[src/rtl/batch_accum_taint.sv]
// Batch accumulator for the multiplier product stream: sums BATCH products (or
// fewer, if the sum saturates) and emits one registered result pulse per batch, with coarse taint.
module batch_accum_taint #(
    parameter int WIDTH     = 4,
    parameter int ACC_WIDTH = 9,
    parameter int BATCH     = 4
) (
    input  logic                   clk,
    input  logic                   rst,
    input  logic                   in_valid,
    input  logic                   in_valid_t,
    input  logic [2*WIDTH-1:0]     in_data,
    input  logic                   in_data_t,
    output logic                   out_valid,
    output logic                   out_valid_t,
    output logic [ACC_WIDTH-1:0]   out_sum,
    output logic                   out_sum_t,
    output logic [2:0]             out_count,
    output logic                   out_sat
);

    localparam int PW = 2 * WIDTH;

    logic [ACC_WIDTH-1:0] acc;
    logic [2:0]           cnt;
    logic                 acc_t;
    logic                 cnt_t;
    logic                 ctl_t;

    logic [ACC_WIDTH:0]   nsum;
    logic [2:0]           cnt_inc;
    logic                 sat;
    logic                 close;

    always_comb begin
        nsum    = {1'b0, acc} + {{(ACC_WIDTH + 1 - PW){1'b0}}, in_data};
        sat     = nsum[ACC_WIDTH];
        cnt_inc = cnt + 3'd1;
        close   = sat || (cnt_inc == 3'(BATCH));
    end

    always_ff @(posedge clk) begin
        if (rst) begin
            acc       <= '0;
            cnt       <= '0;
            out_valid <= 1'b0;
            out_sum   <= '0;
            out_count <= '0;
            out_sat   <= 1'b0;
        end else begin
            out_valid <= 1'b0;
            if (in_valid) begin
                if (close) begin
                    out_valid <= 1'b1;
                    out_sum   <= sat ? '1 : nsum[ACC_WIDTH-1:0];
                    out_count <= cnt_inc;
                    out_sat   <= sat;
                    acc       <= '0;
                    cnt       <= '0;
                end else begin
                    acc <= nsum[ACC_WIDTH-1:0];
                    cnt <= cnt_inc;
                end
            end
        end
    end

    // Sticky taint: saturation lets data steer cnt, so data taint reaches cnt_t too.
    always_ff @(posedge clk) begin
        if (rst) begin
            acc_t     <= 1'b0;
            cnt_t     <= 1'b0;
            ctl_t     <= 1'b0;
            out_sum_t <= 1'b0;
        end else begin
            cnt_t     <= cnt_t | in_valid_t | acc_t | in_data_t;
            acc_t     <= acc_t | in_valid_t | in_data_t;
            ctl_t     <= in_valid_t | in_data_t;
            out_sum_t <= out_sum_t | acc_t | in_data_t | in_valid_t;
        end
    end

    assign out_valid_t = cnt_t | acc_t | ctl_t;

endmodule

[config.mk]
export PLATFORM = asap7
export DESIGN_NAME = batch_accum_taint
export DESIGN_NICKNAME = d
export VERILOG_FILES = /design/src/rtl/batch_accum_taint.sv
export SDC_FILE = /design/constraint.sdc
export NUM_CORES = 1
export LEC_CHECK = 0
export BUFFER_PORTS_ARGS = -buffer_cell BUFx4_ASAP7_75t_R
export CELL_PAD_IN_SITES_DETAIL_PLACEMENT = 1
export CELL_PAD_IN_SITES_GLOBAL_PLACEMENT = 2
export CORE_MARGIN = 1
export CORE_UTILIZATION = 40
export CORNER = BC
export DETAILED_ROUTE_END_ITERATION = 8
export PLACE_DENSITY = 0.85
export RECOVER_POWER = 100
export REMOVE_ABC_BUFFERS = 1
export SLEW_MARGIN = 20
export SYNTH_ARGS = -nofsm -noshare
export SYNTH_HDL_FRONTEND = slang
export SYNTH_SLANG_ARGS = --single-unit
[constraint.sdc]
# times in ps, capacitances in fF
create_clock -name clk -period 610 [get_ports clk]
set_input_delay 61 -clock clk [delete_from_list [all_inputs] [get_ports clk]]
set_output_delay 61 -clock clk [all_outputs]
set_load 2 [all_outputs]
==> flow_summary.yaml <==
synthesis:
  yosys_warnings: 1
  synth_seq_area_share_pct: 34.3
  synth-main-ff-cell: "DFFHQNx1"
  syn_avg_cell_area_um2: 0.130
  yosys.area.top_type: "DFFHQNx1"
  netlist_area_um2: 25.5
  post-synth-top-count-cell: "INVx1"
  synthTopCellsByArea: "DFFHQNx1 (34%), INVx1 (6.9%), XOR2x2 (5.7%)"
  async_flop_share_pct: 0
  synth-seq-cells: 30
  synthDistinctLibCells: 35
  synth_top_area_share_pct: 34.3
  synth_common_cells: "INVx1 (40), DFFHQNx1 (30), NAND2x1 (15), AND2x2 (13)"
  syn-instance-count: 196
worst_setup_path:
  cp.required_ps: 638
  cp-start-kind: "flip-flop"
  arrival_ps: 310
  worstPathMaxFanout: 8
  endpoint_kind: "flip-flop"
  criticalPathCategory: "reg -> reg"
sta:
  final.setup.tns_ps: 0
  slew_headroom_pct: 68.0
  fin_crit_ps: 282
  post-route-period-util_pct: 46.2
  final_hold_viol_count: 0
  setup-violations-final: 0
  maxSlewViolCount: 0
  rsz0062_at_grt: "no"
  fmax_mhz: 3550
  fin_skew_ps: 3.59
  worst_slew_pin_slew_ps: 102
placed_design:
  dp_hpwl_um: 364
  port_buffers: 28
  routabilityCongestion: 0.498
clock_tree:
  cts_setup_buffers: 0
  ctsHtreeMaxLevel: 2
  clock_latency_ps: 38
  cts.hold.buffers_added: 0
  clk_pin_slew_ps: 23
  cts_tree: "built"
  cts_resized: 0
  cts.path.max_buffers: 2
  clockRootBuffer: "BUFx2"
  clock-sinks: 30
  cts_buffers: 5
die:
  rows: 29
  die_w_um: 9.98
  chipHeight_um: 9.98
  start_util_pct: 41.0
  io_pins: 29
  coreArea_um2: 62.2
  die_area_um2: 99.6
global_routing:
  m3_usage_pct: 11.7
  grt_overflow_total: 0
  grt.m4_usage_pct: 1.68
  use_m2_pct: 13.7
  grt_pass1_wl_um: 776
  grt_pass1_vias: 1730
  grt-busiest-layer: "M2"
  grt_max_degree: 18
  grt_util_all_layers_pct: 6.07
final_layout:
  antenna_cells: 0
  final_nets: 240
  drive_gt1_share_pct: 37.9
  area_delta_synth_final_pct: 18.9
pwr:
  irDropWorstVdd_uv: 1160
  power.density_nw_per_um2: 6700
  fin_total_pwr_uw: 203
  leakagePower_nw: 19.0
routing:
  dr.pass1.iters: 4
  vias: 1726
  routed_wl_um: 467
  avgRoutedWirePerCell_um: 1.64
  ant_nets: 0
  drc: 0
  viasPerCell: 6.06
  drtIter0Drc: 43
job:
  drv_cap: 0
worst_hold_path:
  hold_path_class: "reg -> reg"
run_status:
  status: "finished clean"
critical path, stage by stage (launching register included):
cell and delay [ps]:
DFFHQNx1 47, INVx1 10, AND2x2 18, INVx1 9, FAx1 22, INVx1 11, AO221x1 26, AO211x2 27
AND3x1 36, NAND2x1 23, OR4x1 33, NAND3x1 12
registers in the layout, summed over array words and instances, names as in the netlist:
signal     cells
out_sat        1
out_count      3
cnt_t          1
out_sum_t      1
cnt            3
acc            9
out_valid      1
acc_t          1
ctl_t          1
out_sum        9
report_power, final:
group	total, mW	switching, mW	internal [mW]
registers	0.0852	0.00464	0.0806
logic	0.0555	0.0259	0.0296
clock network	0.0621	0.0281	0.0340
routing by layer:
layer	routed length [µm]	part of all wire [%]
M7	0	0
M6	0	0
M5	19	4.1
M4	25	5.4
M3	220	47
M2	200	43
placed cells by master (no fill, tap or decap), types with 5 or more instances in the layout:
cell type  instances
DFFHQNx1          30
NOR2x1            10
AND2x2            13
OAI21x1            5
XNOR2x2            6
NAND2x1           16
BUFx4             27
INVx1             40
OA211x2           10
OR3x1              6
BUFx2              6
XOR2x2             9
path summary, 6_finish.rpt:
| path | startpoint | end | slack (ps) | cells past startpoint |
|---|---|---|---|---|
| setup / recovery | acc[0] | acc[7] | 328 | 11 |
| hold / removal | acc_t | acc_t | 40 | 1 |
| setup reg to reg | acc[0] | acc[7] | 328 | 11 |
| hold reg to reg | acc_t | acc_t | 40 | 1 |
cell type report:
class	count	area, µm²
Timing Repair Buffer	28	2.83
Clock inverter	1	0.0729
Clock buffer	7	0.831
Fill cell	433	31.9
Multi-Input combinational cell	121	14.4
Inverter	40	1.75
Tap cell	58	1.69
Sequential cell	30	8.75
metrics by stage:
stage / instance area [µm²] / worst slack (ps) / instances / hold WS [ps] / utilization [%]
floorplan: 25.0 / 339 / 191 / 37.2 / -
finish: 30.3 / 328 / 285 / 39.5 / 48.7
CTS: 30.5 / 332 / 285 / 39.7 / 49.1
global placement: 29.6 / 306 / 277 / 39.2 / 47.6
detailed placement: 29.6 / 303 / 277 / 39.1 / 47.6
global route: 30.3 / 316 / 285 / 40.8 / 48.7
kinds of logic (layout without fill, tap and decap cells):
kind of cell / after synthesis / in the layout / share of synthesized area, %
xor+xnor: 15 / 15 / 9.44
flops: 30 / 30 / 34.3
buf+inv: 45 / 76 / 8.59
compound gates: 47 / 47 / 25.1
fa+ha+maj: 4 / 4 / 2.35
simple gates: 55 / 55 / 20.1
(Power assumes the default switching activity.)
